File: config.mk
export PLATFORM = asap7
export DESIGN_NAME = lcd_frame_scheduler
export DESIGN_NICKNAME = d
export VERILOG_FILES = /design/src/rtl/lcd_frame_scheduler.sv
export SDC_FILE = /design/constraint.sdc
export NUM_CORES = 1
export LEC_CHECK = 0
export BUFFER_PORTS_ARGS = -buffer_cell BUFx2_ASAP7_75t_R
export CAP_MARGIN = 20
export CORE_AREA = 1 1 11.3 11.5
export CORNER = TC
export CTS_CLUSTER_DIAMETER = 5
export CTS_CLUSTER_SIZE = 16
export DETAILED_ROUTE_END_ITERATION = 12
export DIE_AREA = 0 0 12.3 12.5
export HOLD_SLACK_MARGIN = 6.0
export PLACE_DENSITY = 0.81
export SYNTH_ARGS = -nofsm -noshare
export SYNTH_HDL_FRONTEND = slang
export SYNTH_SLANG_ARGS = --single-unit
export TNS_END_PERCENT = 100
File: constraint.sdc
# times in ps, capacitances in fF
create_clock -name clk -period 310 [get_ports clk]
set_input_delay 62 -clock clk [delete_from_list [all_inputs] [get_ports clk]]
set_output_delay 62 -clock clk [all_outputs]
set_load 1 [all_outputs]
File: src/rtl/lcd_frame_scheduler.sv
// Sequences HD44780 power-up/init, then sweeps char index 0..31 across two rows per frame.
// Optional build macro MODE_CLEAR_EN: clear the panel before the first frame after a mode change.
module lcd_frame_scheduler #(
  parameter int PWR_WAIT  = 50000,
  parameter int E_HIGH    = 10,
  parameter int CMD_WAIT  = 2000,
  parameter int CLR_WAIT  = 80000,
  parameter int NUM_MODES = 4
) (
  input  logic       clk,
  input  logic       rst,
  input  logic       btn_mode,
  input  logic [7:0] char_m0,
  input  logic [7:0] char_m1,
  input  logic [7:0] char_m2,
  input  logic [7:0] char_m3,
  output logic [4:0] index,
  output logic [1:0] mode_sel,
  output logic       lcd_rs,
  output logic       lcd_rw,
  output logic       lcd_e,
  output logic [7:0] lcd_data,
  output logic       frame_done
);

  localparam int MAX_AB = (PWR_WAIT > CLR_WAIT) ? PWR_WAIT : CLR_WAIT;
  localparam int MAX_CD = (CMD_WAIT > E_HIGH) ? CMD_WAIT : E_HIGH;
  localparam int MAXW   = (MAX_AB > MAX_CD) ? MAX_AB : MAX_CD;
  localparam int CW     = $clog2(MAXW + 1);

  typedef enum logic [2:0] {S_PWR, S_INIT, S_ADDR, S_FETCH, S_WRITE, S_CLR} state_t;
  typedef enum logic [1:0] {P_SETUP, P_EH, P_WT} phase_t;

  state_t        state;
  phase_t        ph;
  logic [CW-1:0] cnt;
  logic [1:0]    init_idx;
  logic          pend;

  logic [7:0]    char_sel;
  logic [CW-1:0] wait_len;
  logic [1:0]    mode_next;
  logic          in_write, wr_done, apply;

  function automatic logic [7:0] init_cmd(input logic [1:0] i);
    case (i)
      2'd0:    init_cmd = 8'h38;
      2'd1:    init_cmd = 8'h0C;
      2'd2:    init_cmd = 8'h06;
      default: init_cmd = 8'h01;
    endcase
  endfunction

  always_comb begin
    case (mode_sel)
      2'd0:    char_sel = char_m0;
      2'd1:    char_sel = char_m1;
      2'd2:    char_sel = char_m2;
      default: char_sel = char_m3;
    endcase
  end

  // Only a clear command (rs=0, 0x01) earns the long wait; data byte 0x01 does not.
  assign wait_len  = (!lcd_rs && lcd_data == 8'h01) ? CW'(CLR_WAIT - 1) : CW'(CMD_WAIT - 1);
  assign mode_next = (mode_sel == 2'(NUM_MODES - 1)) ? 2'd0 : mode_sel + 2'd1;
  assign in_write  = (state == S_INIT) || (state == S_ADDR) || (state == S_WRITE) || (state == S_CLR);
  assign wr_done   = in_write && (ph == P_WT) && (cnt == '0);
  assign apply     = pend | btn_mode;
  assign lcd_rw    = 1'b0;

  always_ff @(posedge clk) begin
    if (!rst) begin
      state      <= S_PWR;
      ph         <= P_SETUP;
      cnt        <= '0;
      init_idx   <= '0;
      pend       <= 1'b0;
      index      <= '0;
      mode_sel   <= '0;
      lcd_rs     <= 1'b0;
      lcd_e      <= 1'b0;
      lcd_data   <= 8'h00;
      frame_done <= 1'b0;
    end else begin
      frame_done <= 1'b0;
      if (btn_mode) pend <= 1'b1;

      // Byte write primitive: setup -> E high -> E low wait; rs/data held throughout.
      if (in_write && !wr_done) begin
        case (ph)
          P_SETUP: begin
            lcd_e <= 1'b1;
            ph    <= P_EH;
            cnt   <= CW'(E_HIGH - 1);
          end
          P_EH: begin
            if (cnt == '0) begin
              lcd_e <= 1'b0;
              ph    <= P_WT;
              cnt   <= wait_len;
            end else begin
              cnt <= cnt - CW'(1);
            end
          end
          default: cnt <= cnt - CW'(1);
        endcase
      end

      case (state)
        S_PWR: begin
          if (cnt == CW'(PWR_WAIT - 1)) begin
            state    <= S_INIT;
            init_idx <= 2'd0;
            ph       <= P_SETUP;
            lcd_rs   <= 1'b0;
            lcd_data <= init_cmd(2'd0);
          end else begin
            cnt <= cnt + CW'(1);
          end
        end
        S_INIT: begin
          if (wr_done) begin
            ph     <= P_SETUP;
            lcd_rs <= 1'b0;
            if (init_idx == 2'd3) begin
              state    <= S_ADDR;
              lcd_data <= 8'h80;
            end else begin
              init_idx <= init_idx + 2'd1;
              lcd_data <= init_cmd(init_idx + 2'd1);
            end
          end
        end
        S_CLR: begin
          if (wr_done) begin
            state    <= S_ADDR;
            ph       <= P_SETUP;
            lcd_rs   <= 1'b0;
            lcd_data <= 8'h80;
          end
        end
        S_ADDR: begin
          if (wr_done) begin
            state <= S_FETCH;
            cnt   <= '0;
          end
        end
        S_FETCH: begin
          // Two cycles: index reaches the source register, then its output settles.
          if (cnt == CW'(1)) begin
            state    <= S_WRITE;
            ph       <= P_SETUP;
            lcd_rs   <= 1'b1;
            lcd_data <= char_sel;
          end else begin
            cnt <= cnt + CW'(1);
          end
        end
        S_WRITE: begin
          if (wr_done) begin
            if (index == 5'd15) begin
              index    <= 5'd16;
              state    <= S_ADDR;
              ph       <= P_SETUP;
              lcd_rs   <= 1'b0;
              lcd_data <= 8'hC0;
            end else if (index == 5'd31) begin
              frame_done <= 1'b1;
              index      <= 5'd0;
              ph         <= P_SETUP;
              lcd_rs     <= 1'b0;
              if (apply) begin
                mode_sel <= mode_next;
                pend     <= 1'b0;
              end
`ifdef MODE_CLEAR_EN
              if (apply) begin
                state    <= S_CLR;
                lcd_data <= 8'h01;
              end else begin
                state    <= S_ADDR;
                lcd_data <= 8'h80;
              end
`else
              state    <= S_ADDR;
              lcd_data <= 8'h80;
`endif
            end else begin
              index <= index + 5'd1;
              state <= S_FETCH;
              cnt   <= '0;
            end
          end
        end
        default: state <= S_PWR;
      endcase
    end
  end

endmodule

==> impl_metrics.tcl, run 1 <==
set metrics [dict create \
    power.density_nw_per_um2 4835 \
    via_per_inst 7.180 \
    grt_setup_unrepaired "true" \
    min_period_over_period 0.9854 \
    rr_worst_depth 8 \
    cts_buffers 5 \
    p_comb_frac 0.178 \
    register_to_register_setup_slack_ps 5 \
    die_h_um 12.50 \
    htree_levels 2 \
    critical_path.max_stage_delay_ps 64 \
    synth_largest_area_cell "DFFHQNx1_ASAP7_75t_R" \
    ant_nets 0 \
    syn_area_per_cell_um2 0.1177 \
    status "finished clean" \
    max_slew_violations 0 \
    cts_max_path_buffers 2 \
    drive_gt1_frac 0.4642 \
    worst_r2r_endpoint "cnt[2]" \
    share_seq_of_total_power 0.540 \
    vdd_ir_drop_max_mv 2.566 \
    n_antenna_cell 0 \
    cell_internal_power_dissipation_uw 220.3 \
    arrival_ps 364 \
    synth_sequential_area_ratio 0.2443 \
    hold_ws_ps 29.54 \
    first_global_vias 4230 \
    fillcell_total 527 \
    slowest_stage "DFFHQNx1_ASAP7_75t_R" \
    maximum_number_of_pins_on_one_net_before_global_route_repair 25 \
    cts_tree "done" \
    globalRoute.totalOverflow 0 \
    worst-endpoint-required_ps 368 \
    gr-usage-all-layers 0.09414 \
    m2Wirelength_um 398 \
    core.rowCount 38 \
    post_synth_inst_count 436 \
    drtPass1Iterations 6 \
    drc 0 \
    path_clk_slew_ps 46 \
    synth-async-reset-ratio 0 \
    timing.critical_path.from_type "flip-flop" \
    synthesized_netlist_net_count 471 \
    avgRoutedWirePerCell_um 1.878 \
    timing_worst_slew_pin_value_ps 90.99 \
    routed_m3_length_um 620 \
    clock_sink_count 43 \
    placedInstanceArea_um2 61.12 \
    largest_clock_skew_in_the_final_design_ps 7.255 \
    power_switching_uw 84.04 \
    post_synth_num_cell_types 42 \
    slew_headroom 0.7157 \
    synth_ff_type "DFFHQNx1_ASAP7_75t_R" \
    maxCapViolations 0 \
    yosys_warnings 1 \
    crit_type "flip-flop to flip-flop" \
    worstHoldPathType "primary input to flip-flop" \
    layout.cell_area.non_filler_um2 62.97 \
    cts.root.buffer_cell "BUFx2_ASAP7_75t_R" \
    crit_fanout 9 \
    timing.final.hold_violations 0 \
    sw_frac_of_total 0.2760 \
    yosys.area_share.xor_xnor 0.05994 \
    pwr-share-clk 0.282 \
    compound_cell_area_share_of_the_yosys_netlist 0.2801 \
    leakagePower_nw 70.12 \
    number_of_setup_violations_in_the_final_report 0 \
    final_core_utilization 0.5982 \
    critical-path-top-cell-by-count "BUFx6f_ASAP7_75t_R" \
    fp.coreArea_um2 105.3 \
    place.gp.congestion 0.5878 \
    yosys.area_share.simple 0.3111 \
    flow.area_growth_from_synthesis_pct 22.70 \
    final_net_count 579 \
    die_area_um2 153.8 \
    area_occupied_by_registers_um2 12.54 \
    fmax_mhz 3274 \
    route.vias.total 4459 \
    final-instance-count-excl-fill 621 \
    fraction_of_post_synthesis_cell_area_in_the_top_cell_type_by_area 0.2443 \
    portBuffers 52 \
    worstSkewPairLatency_ps 60 \
    post_synthesis_share_of_cell_area_spent_on_full_adders_half_adders_and_majority_gates 0 \
    crit_path_cell_trace "AND4x1, BUFx6f, NAND3x2, OR3x2, AO211x2, BUFx6f, OA21x2, OA211x2" \
    synth_area_um2 51.32 \
    dp.final_hpwl_um 922.6 \
    r2r-start "cnt[7]" \
    crit_start "cnt[7]" \
    worst_setup_path_end_kind "flip-flop" \
    fp.dieW_um 12.30 \
    synth_comb_area_leader "simple AND/OR/NAND/NOR gates" \
    ios 54 \
    m4_length_um 124 \
    multi_input_comb_area_um2 34.07 \
    floorplan.initialDensity 0.4875 \
    initialDrtViolationCount 150 \
    routed_wirelength_mm 1.166 \
    postSynthRegisterBits 43 \
    grt_first_pass_wirelength_mm 1.895 \
    critPathCapture "cnt[2]" \
    post-place-cells 607 \
    timing.final.crit_period_ps 305.5 \
    yosys-top-cells-area "DFFHQNx1_ASAP7_75t_R 24%, NAND2x1_ASAP7_75t_R 5.8%, AO21x1_ASAP7_75t_R 5.1%" \
]
[cells in the final DEF, fill, tap and decap left out, types with 5 or more instances in the layout]
master and instances:
BUFx3_ASAP7_75t_R 71, BUFx2_ASAP7_75t_R 57, INVx1_ASAP7_75t_R 53, DFFHQNx1_ASAP7_75t_R 43, NAND2x1_ASAP7_75t_R 34, AO21x1_ASAP7_75t_R 30, AND3x1_ASAP7_75t_R 26, AND2x2_ASAP7_75t_R 25
OA211x2_ASAP7_75t_R 22, OR3x1_ASAP7_75t_R 21, OA21x2_ASAP7_75t_R 21, XNOR2x2_ASAP7_75t_R 15, AO32x1_ASAP7_75t_R 14, NOR2x1_ASAP7_75t_R 12, AO221x1_ASAP7_75t_R 11, AND4x1_ASAP7_75t_R 10
AOI21x1_ASAP7_75t_R 8, OR2x2_ASAP7_75t_R 7, OR4x1_ASAP7_75t_R 6, OAI21x1_ASAP7_75t_R 6, BUFx6f_ASAP7_75t_R 6, AND5x2_ASAP7_75t_R 5
[worst max-delay path: cells and delay by family, from the launching register on]
family                 cells  cell delay [ps]
AND/OR/NAND/NOR            3               97
AO/OA/AOI/OAI              3               90
flip-flops                 1               64
buffers and inverters      2               47
[how the worst min path moves through the flow]
| stage | from | endpoint | slack [ps] | cells past startpoint |
|---|---|---|---|---|
| final | btn_mode | pend | 30 | 2 |
| after global routing | btn_mode | pend | 26 | 2 |
| after CTS | btn_mode | pend | 28 | 2 |
| after detailed placement | lcd_data[7] | lcd_data[7] | 61 | 1 |
| after global placement | lcd_data[7] | lcd_data[7] | 62 | 1 |
| after floorplan | lcd_data[7] | lcd_data[7] | 59 | 1 |
[per-stage QoR]
| stage | power [mW] | worst slack (ps) | TNS [ps] |
|---|---|---|---|
| after CTS | 0.3022 | 0.9433 | 0 |
| after global routing | 0.3111 | -1.167 | -2.438 |
| after floorplan | 0.2104 | -6.158 | -6.158 |
| after global placement | 0.2230 | 2.402 | 0 |
| final | 0.3044 | 4.531 | 0 |
| after detailed placement | 0.2238 | -1.246 | -1.812 |
[registers in the layout (all words and copies together) (netlist names)]
signal      count
lcd_rs          1
lcd_e           1
init_idx        2
lcd_data        8
state           3
cnt            17
pend            1
mode_sel        2
index           5
frame_done      1
ph              2
[cell usage after synthesis (2+ instances only)]
cell	number
AOI211x1_ASAP7_75t_R	3
XNOR2x1_ASAP7_75t_R	2
XNOR2x2_ASAP7_75t_R	15
OAI21x1_ASAP7_75t_R	6
AND4x1_ASAP7_75t_R	11
AOI21x1_ASAP7_75t_R	8
OR3x1_ASAP7_75t_R	21
OR2x2_ASAP7_75t_R	7
AO21x1_ASAP7_75t_R	30
BUFx4f_ASAP7_75t_R	3
OR4x1_ASAP7_75t_R	6
OA22x2_ASAP7_75t_R	4
AND3x1_ASAP7_75t_R	28
BUFx3_ASAP7_75t_R	5
BUFx2_ASAP7_75t_R	15
AND5x2_ASAP7_75t_R	3
OA211x2_ASAP7_75t_R	22
AO221x1_ASAP7_75t_R	11
OAI22x1_ASAP7_75t_R	4
OA21x2_ASAP7_75t_R	20
DFFHQNx1_ASAP7_75t_R	43
AND2x2_ASAP7_75t_R	25
BUFx6f_ASAP7_75t_R	7
XOR2x2_ASAP7_75t_R	2
NAND3x1_ASAP7_75t_R	2
NOR2x1_ASAP7_75t_R	13
NAND2x1_ASAP7_75t_R	34
AO32x1_ASAP7_75t_R	14
AND4x2_ASAP7_75t_R	2
INVx1_ASAP7_75t_R	54
OR5x1_ASAP7_75t_R	2
AND5x1_ASAP7_75t_R	4
[kinds of logic after synthesis]
group	after synthesis
xor+xnor	19
flops	43
other cells	1
compound gates	125
simple gates	163
buf+inv	85
[routing by layer]
layer / share of wire / GRT usage
M6: 0 / 0
M2: 0.34 / 0.1877
M3: 0.53 / 0.2125
M7: 0 / 0
M4: 0.11 / 0.03298
M5: 0.019 / 0.01954
[power groups by stage]
| stage | registers [mW] | logic, mW | clock network [mW] |
|---|---|---|---|
| final | 0.164 | 0.0542 | 0.0860 |
| after global routing | 0.164 | 0.0563 | 0.0906 |
| after CTS | 0.164 | 0.0519 | 0.0859 |
| after detailed placement | 0.172 | 0.0518 | 0 |
| after global placement | 0.172 | 0.0511 | 0 |
| after floorplan | 0.172 | 0.0387 | 0 |
[cell type report]
type / count / share of cell area
multi-input combinational: 308 / 0.5411
sequential: 43 / 0.1991
timing repair buffer: 130 / 0.1746
inverter: 55 / 0.03867
tap: 76 / 0.03519
clock buffer: 6 / 0.007641
clock inverter: 2 / 0.003010
tie: 1 / 0.0006946
[repair_timing]
action	CTS	global route
hold buffers	0	0
gates resized for setup	0	8
setup buffers	2	3
cloned	0	1
endpoints found under the hold margin	0	0
pin swaps	1	9
endpoints found under the setup margin	3	15
No activity file was read; power rests on OpenSTA's default activity.
==> run 2: changes to the inputs <==
==> constraint.sdc (replaced) <==
# times in ps, capacitances in fF
create_clock -name clk -period 310 [get_ports clk]
set_input_delay 62 -clock clk [delete_from_list [all_inputs] [get_ports clk]]
set_output_delay 62 -clock clk [all_outputs]
set_load 10 [all_outputs]
==> run 2 against run 1 <==
Design area grew 0.16%. Flip-flop and latch count unchanged. Global-route usage stayed put. Critical path depth is the same. Routed wire length increased by 0.34%. Critical path type unchanged. Critical endpoint unchanged. Highest routed layer unchanged.
==> impl_metrics.tcl, run 2 (same netlist as run 1, synthesis figures left out) <==
set metrics [dict create \
    portBuffers 52 \
    fillcell_total 528 \
    worst-endpoint-required_ps 368 \
    crit_family "simple AND/OR/NAND/NOR gates" \
    routed_wirelength_mm 1.170 \
    max_slew_violations 0 \
    status "finished clean" \
    clock_sink_count 43 \
    timing.critical_path.from_type "flip-flop" \
    power.density_nw_per_um2 4839 \
    layout.cells.most_common "BUFx3_ASAP7_75t_R" \
    path_clk_slew_ps 46 \
    leakagePower_nw 70.38 \
    drive_gt1_frac 0.4670 \
    htree_levels 2 \
    via_per_inst 7.201 \
    ios 54 \
    fin_total_pwr_uw 305.2 \
    ant_nets 0 \
    maximum_number_of_pins_on_one_net_before_global_route_repair 25 \
    final-instance-count-excl-fill 622 \
    worstHoldPathType "primary input to flip-flop" \
    most_used_cells_in_the_layout_excluding_fill_and_tap_cells "72 x BUFx3_ASAP7_75t_R, 57 x BUFx2_ASAP7_75t_R, 53 x INVx1_ASAP7_75t_R, 42 x DFFHQNx1_ASAP7_75t_R, 34 x NAND2x1_ASAP7_75t_R" \
    crit_fanout 9 \
    n_antenna_cell 0 \
    multi_input_comb_area_um2 34.07 \
    fp.dieW_um 12.30 \
    m2Wirelength_um 393 \
    grt_first_pass_wirelength_mm 1.895 \
    flow.area_growth_from_synthesis_pct 22.90 \
    drc 0 \
    hold_bufs_at_cts 0 \
    m4_length_um 130 \
    route.vias.total 4479 \
    slowest_stage "DFFHQNx1_ASAP7_75t_R" \
    initialDrtViolationCount 132 \
    place.gp.congestion 0.5878 \
    first_global_vias 4230 \
    gr-usage-all-layers 0.09414 \
    crit_type "flip-flop to flip-flop" \
    crit_path_buf_inv_count 2 \
    setup_tns_ps 0 \
    number_of_setup_violations_in_the_final_report 0 \
    maxCapViolations 0 \
    fmax_mhz 3269 \
    die_h_um 12.50 \
    globalRoute.totalOverflow 0 \
    min_period_over_period 0.9868 \
    area_occupied_by_registers_um2 12.55 \
    reg.largest.list "cnt (17), lcd_data (8), index (5)" \
    dp.final_hpwl_um 922.6 \
    cts_buffers 5 \
    cts_tree "done" \
    arrival_ps 364 \
    worst_setup_path_end_kind "flip-flop" \
    post-place-cells 607 \
    critical-path-top-cell-by-count "BUFx6f_ASAP7_75t_R" \
    largest_register_ffs 17 \
    largest_clock_skew_in_the_final_design_ps 7.282 \
    worstSkewPairLatency_ps 60 \
    slew_headroom 0.7192 \
    avgRoutedWirePerCell_um 1.881 \
    largest-register "cnt" \
    timing.final.hold_violations 0 \
    routed_m3_length_um 623 \
    crit_path_cell_trace "AND4x1, BUFx6f, NAND3x2, OR3x2, AO211x2, BUFx6f, OA21x2, OA211x2" \
    final_net_count 580 \
    hold_ws_ps 29.45 \
    timing_worst_slew_pin_value_ps 89.84 \
    die_area_um2 153.8 \
    floorplan.initialDensity 0.4875 \
    vdd_ir_drop_max_mv 2.566 \
    grt_setup_unrepaired "true" \
    timing.final.crit_period_ps 305.9 \
    core.rowCount 38 \
    cts_max_path_buffers 2 \
    cts.root.buffer_cell "BUFx2_ASAP7_75t_R" \
    critical_path.max_stage_delay_ps 65 \
    drtPass1Iterations 6 \
    fp.coreArea_um2 105.3 \
]
[run 2: path summary, 6_finish.rpt]
kind                                  start           to  slack, ps  cells past startpoint
worst min-delay path               btn_mode         pend         29                      2
worst min register to register  lcd_data[7]  lcd_data[7]         61                      1
worst max-delay path                 cnt[7]       cnt[2]          4                      8
worst max register to register       cnt[7]       cnt[2]          4                      8
[run 2: repair_timing]
| action | in CTS | in global routing |
|---|---|---|
| setup endpoints to repair | 4 | 16 |
| pin swaps | 1 | 9 |
| endpoints found under the hold margin | 0 | 0 |
| resized for setup | 1 | 8 |
| gates cloned | 0 | 1 |
| setup buffers | 2 | 4 |
[run 2: cell type report]
| class | count | share of cell area |
|---|---|---|
| clock buffer | 6 | 0.007628 |
| clock inverter | 2 | 0.003005 |
| inverter | 55 | 0.03860 |
| multi-input combinational | 308 | 0.5402 |
| sequential | 43 | 0.1990 |
| tap | 76 | 0.03514 |
| tie | 1 | 0.0006935 |
| timing repair buffer | 131 | 0.1757 |
[run 2: report_power, final]
group          internal [mW]  switching [mW]  total (mW)
registers              0.163        0.000809       0.164
logic                 0.0309          0.0239      0.0548
clock network         0.0260          0.0601      0.0861
total                  0.220          0.0848       0.305
[run 2: layer usage]
layer	vias to the layer above	GRT usage	part of all wire
M6	0	0	0
M2	2369	0.1877	0.34
M5	0	0.01954	0.019
M1	1767	-	-
M3	316	0.2125	0.53
M4	27	0.03298	0.11
M7	-	0	0
[run 2: through the flow]
step	area [µm²]	setup slack, ps	utilization
floorplan	51.34	-6.158	-
global placement	61.12	2.402	0.5806
detailed placement	61.12	-1.246	0.5806
CTS	61.98	0.9433	0.5888
global route	63.07	-1.167	0.5992
finish	63.07	4.094	0.5992
==> run 3: changes to the inputs <==
--- a/config.mk
+++ b/config.mk
@@ -6,7 +6,7 @@
 export NUM_CORES = 1
 export LEC_CHECK = 0
 export BUFFER_PORTS_ARGS = -buffer_cell BUFx2_ASAP7_75t_R
-export CAP_MARGIN = 20
+export CAP_MARGIN = 0
 export CORE_AREA = 1 1 11.3 11.5
 export CORNER = TC
 export CTS_CLUSTER_DIAMETER = 5
@@ -14,7 +14,7 @@
 export DETAILED_ROUTE_END_ITERATION = 12
 export DIE_AREA = 0 0 12.3 12.5
 export HOLD_SLACK_MARGIN = 6.0
-export PLACE_DENSITY = 0.81
+export PLACE_DENSITY = 0.78
 export SYNTH_ARGS = -nofsm -noshare
 export SYNTH_HDL_FRONTEND = slang
 export SYNTH_SLANG_ARGS = --single-unit
==> constraint.sdc (replaced) <==
# times in ps, capacitances in fF
create_clock -name clk -period 350 [get_ports clk]
set_input_delay 70 -clock clk [delete_from_list [all_inputs] [get_ports clk]]
set_output_delay 70 -clock clk [all_outputs]
set_load 10 [all_outputs]
==> run 3 against run 2 <==
Clock power fell by 22%. Count of clock-buffer cells in the layout is the same. Final cell count shrank 8.2%. First-iteration DRC count grew 31%. Sequential power decreased by 11%. Flip-flop and latch count unchanged. Clock skew is 0.50 ps lower. Non-clock buffer count decreased by 49.
==> impl_metrics.tcl, run 3 (same netlist as run 1, synthesis figures left out) <==
set metrics [dict create \
    critical_path.max_stage_delay_ps 79 \
    worst-endpoint-required_ps 404 \
    fin_total_pwr_uw 256.0 \
    die_area_um2 153.8 \
    final-instance-count-excl-fill 571 \
    crit_fanout 10 \
    min_period_over_period 0.9714 \
    number_of_setup_violations_in_the_final_report 0 \
    via_per_inst 7.329 \
    fp.dieW_um 12.30 \
    timing.final.crit_period_ps 340.0 \
    initialDrtViolationCount 173 \
    avgRoutedWirePerCell_um 1.937 \
    final_net_count 530 \
    grt_setup_unrepaired "true" \
    largest_register_ffs 17 \
    arrival_ps 394 \
    layout.cells.most_common "BUFx2_ASAP7_75t_R" \
    floorplan.initialDensity 0.4875 \
    fp.coreArea_um2 105.3 \
    first_global_vias 3883 \
    crit_type "flip-flop to flip-flop" \
    slew_headroom 0.7003 \
    slowest_stage "DFFHQNx1_ASAP7_75t_R" \
    gr-usage-all-layers 0.08916 \
    timing.final.hold_violations 0 \
    drtPass1Iterations 4 \
    fmax_mhz 2941 \
    htree_levels 2 \
    ios 54 \
    place.gp.congestion 0.6106 \
    timing.critical_path.from_type "flip-flop" \
    most_used_cells_in_the_layout_excluding_fill_and_tap_cells "58 x BUFx2_ASAP7_75t_R, 54 x INVx1_ASAP7_75t_R, 43 x DFFHQNx1_ASAP7_75t_R, 34 x NAND2x1_ASAP7_75t_R, 30 x AO21x1_ASAP7_75t_R" \
    cts_max_path_buffers 2 \
    leakagePower_nw 59.20 \
    worst_setup_path_end_kind "flip-flop" \
    drive_gt1_frac 0.3960 \
    maximum_number_of_pins_on_one_net_before_global_route_repair 24 \
    reg.largest.list "cnt (17), lcd_data (8), index (5)" \
    n_antenna_cell 0 \
    routed_wirelength_mm 1.106 \
    drc 0 \
    max_slew_violations 0 \
    hold_bufs_at_cts 0 \
    power.density_nw_per_um2 4438 \
    post-place-cells 560 \
    core.rowCount 38 \
    flow.area_growth_from_synthesis_pct 12.39 \
    dp.final_hpwl_um 867.4 \
    largest-register "cnt" \
    vdd_ir_drop_max_mv 1.907 \
    largest_clock_skew_in_the_final_design_ps 6.778 \
    globalRoute.totalOverflow 0 \
    fillcell_total 560 \
    portBuffers 52 \
    clock_sink_count 43 \
    status "finished clean" \
    path_clk_slew_ps 43 \
    ant_nets 0 \
    grt_first_pass_wirelength_mm 1.786 \
    worstHoldPathType "primary input to flip-flop" \
    timing_worst_slew_pin_value_ps 95.89 \
    area_occupied_by_registers_um2 12.54 \
    cts_buffers 5 \
    crit_path_cell_trace "AND4x2, NAND3x2, OR3x2, AOI21x1, NAND2x2, OA211x2" \
    cts.root.buffer_cell "BUFx2_ASAP7_75t_R" \
    maxCapViolations 0 \
    worstSkewPairLatency_ps 58 \
    die_h_um 12.50 \
    cts_tree "done" \
    route.vias.total 4185 \
    multi_input_comb_area_um2 33.42 \
]
==> run 3: cell count changes in the layout (fill, tap and decap cells not counted), moves of 2 or more <==
cell,delta
AND5x1_ASAP7_75t_R,+2
BUFx6f_ASAP7_75t_R,-4
BUFx3_ASAP7_75t_R,-44
AND3x1_ASAP7_75t_R,+2
AND5x2_ASAP7_75t_R,-2
BUFx4f_ASAP7_75t_R,-2
==> run 3: path summary, 6_finish.rpt <==
path,cells after the start,slack (ps),to,startpoint
max,6,10,ph[1],cnt[3]
min,2,39,pend,btn_mode
max reg2reg,6,10,ph[1],cnt[3]
min reg2reg,1,60,lcd_data[7],lcd_data[7]
==> run 3: what timing repair did <==
action                     in CTS  in global routing
setup buffers                   0                  4
gates resized for setup         0                  0
setup endpoints to repair       0                  2
==> run 3: cell type report <==
type                            count  share of cell area
Clock buffer                        6            0.007583
Tap cell                           76             0.03842
Tie cell                            1           0.0007583
Timing Repair Buffer               82              0.1132
Clock inverter                      1            0.001264
Multi-Input combinational cell    307              0.5794
Inverter                           55             0.04196
Sequential cell                    43              0.2174
==> run 3: routing by layer <==
layer / up-vias / routed length [µm] / global-route usage
M4: 28 / 141 / 0.03586
M3: 320 / 564 / 0.1929
M7: - / 0 / 0
M1: 1664 / - / -
M6: 0 / 0 / 0
M2: 2173 / 376 / 0.1838
M5: 0 / 23 / 0.01816
==> run 3: worst max-delay path: cells and delay by family, from the launching register on <==
kind	cells	cell delay, ps
AOI/OAI and AO/OA	2	90
DFF	1	79
and+or+nand+nor	4	165
==> run 3: stage by stage <==
step | util | setup TNS (ps) | setup WS [ps] | hold WS (ps) | area (µm²)
floorplan | - | 0 | 33.42 | 59.07 | 51.32
global placement | 0.5392 | 0 | 23.82 | 62.58 | 56.76
detailed placement | 0.5392 | 0 | 18.02 | 61.17 | 56.76
CTS | 0.5440 | 0 | 12.89 | 38.38 | 57.27
global route | 0.5479 | -0.2717 | -0.2717 | 36.21 | 57.68
finish | 0.5479 | 0 | 10.01 | 39.18 | 57.68
==> run 3: report_power, final <==
group          internal, mW  leakage [nW]  total (mW)  switching, mW
logic                0.0232          49.3      0.0432         0.0200
clock network        0.0186         0.486      0.0671         0.0484
registers             0.145          9.43       0.146       0.000837
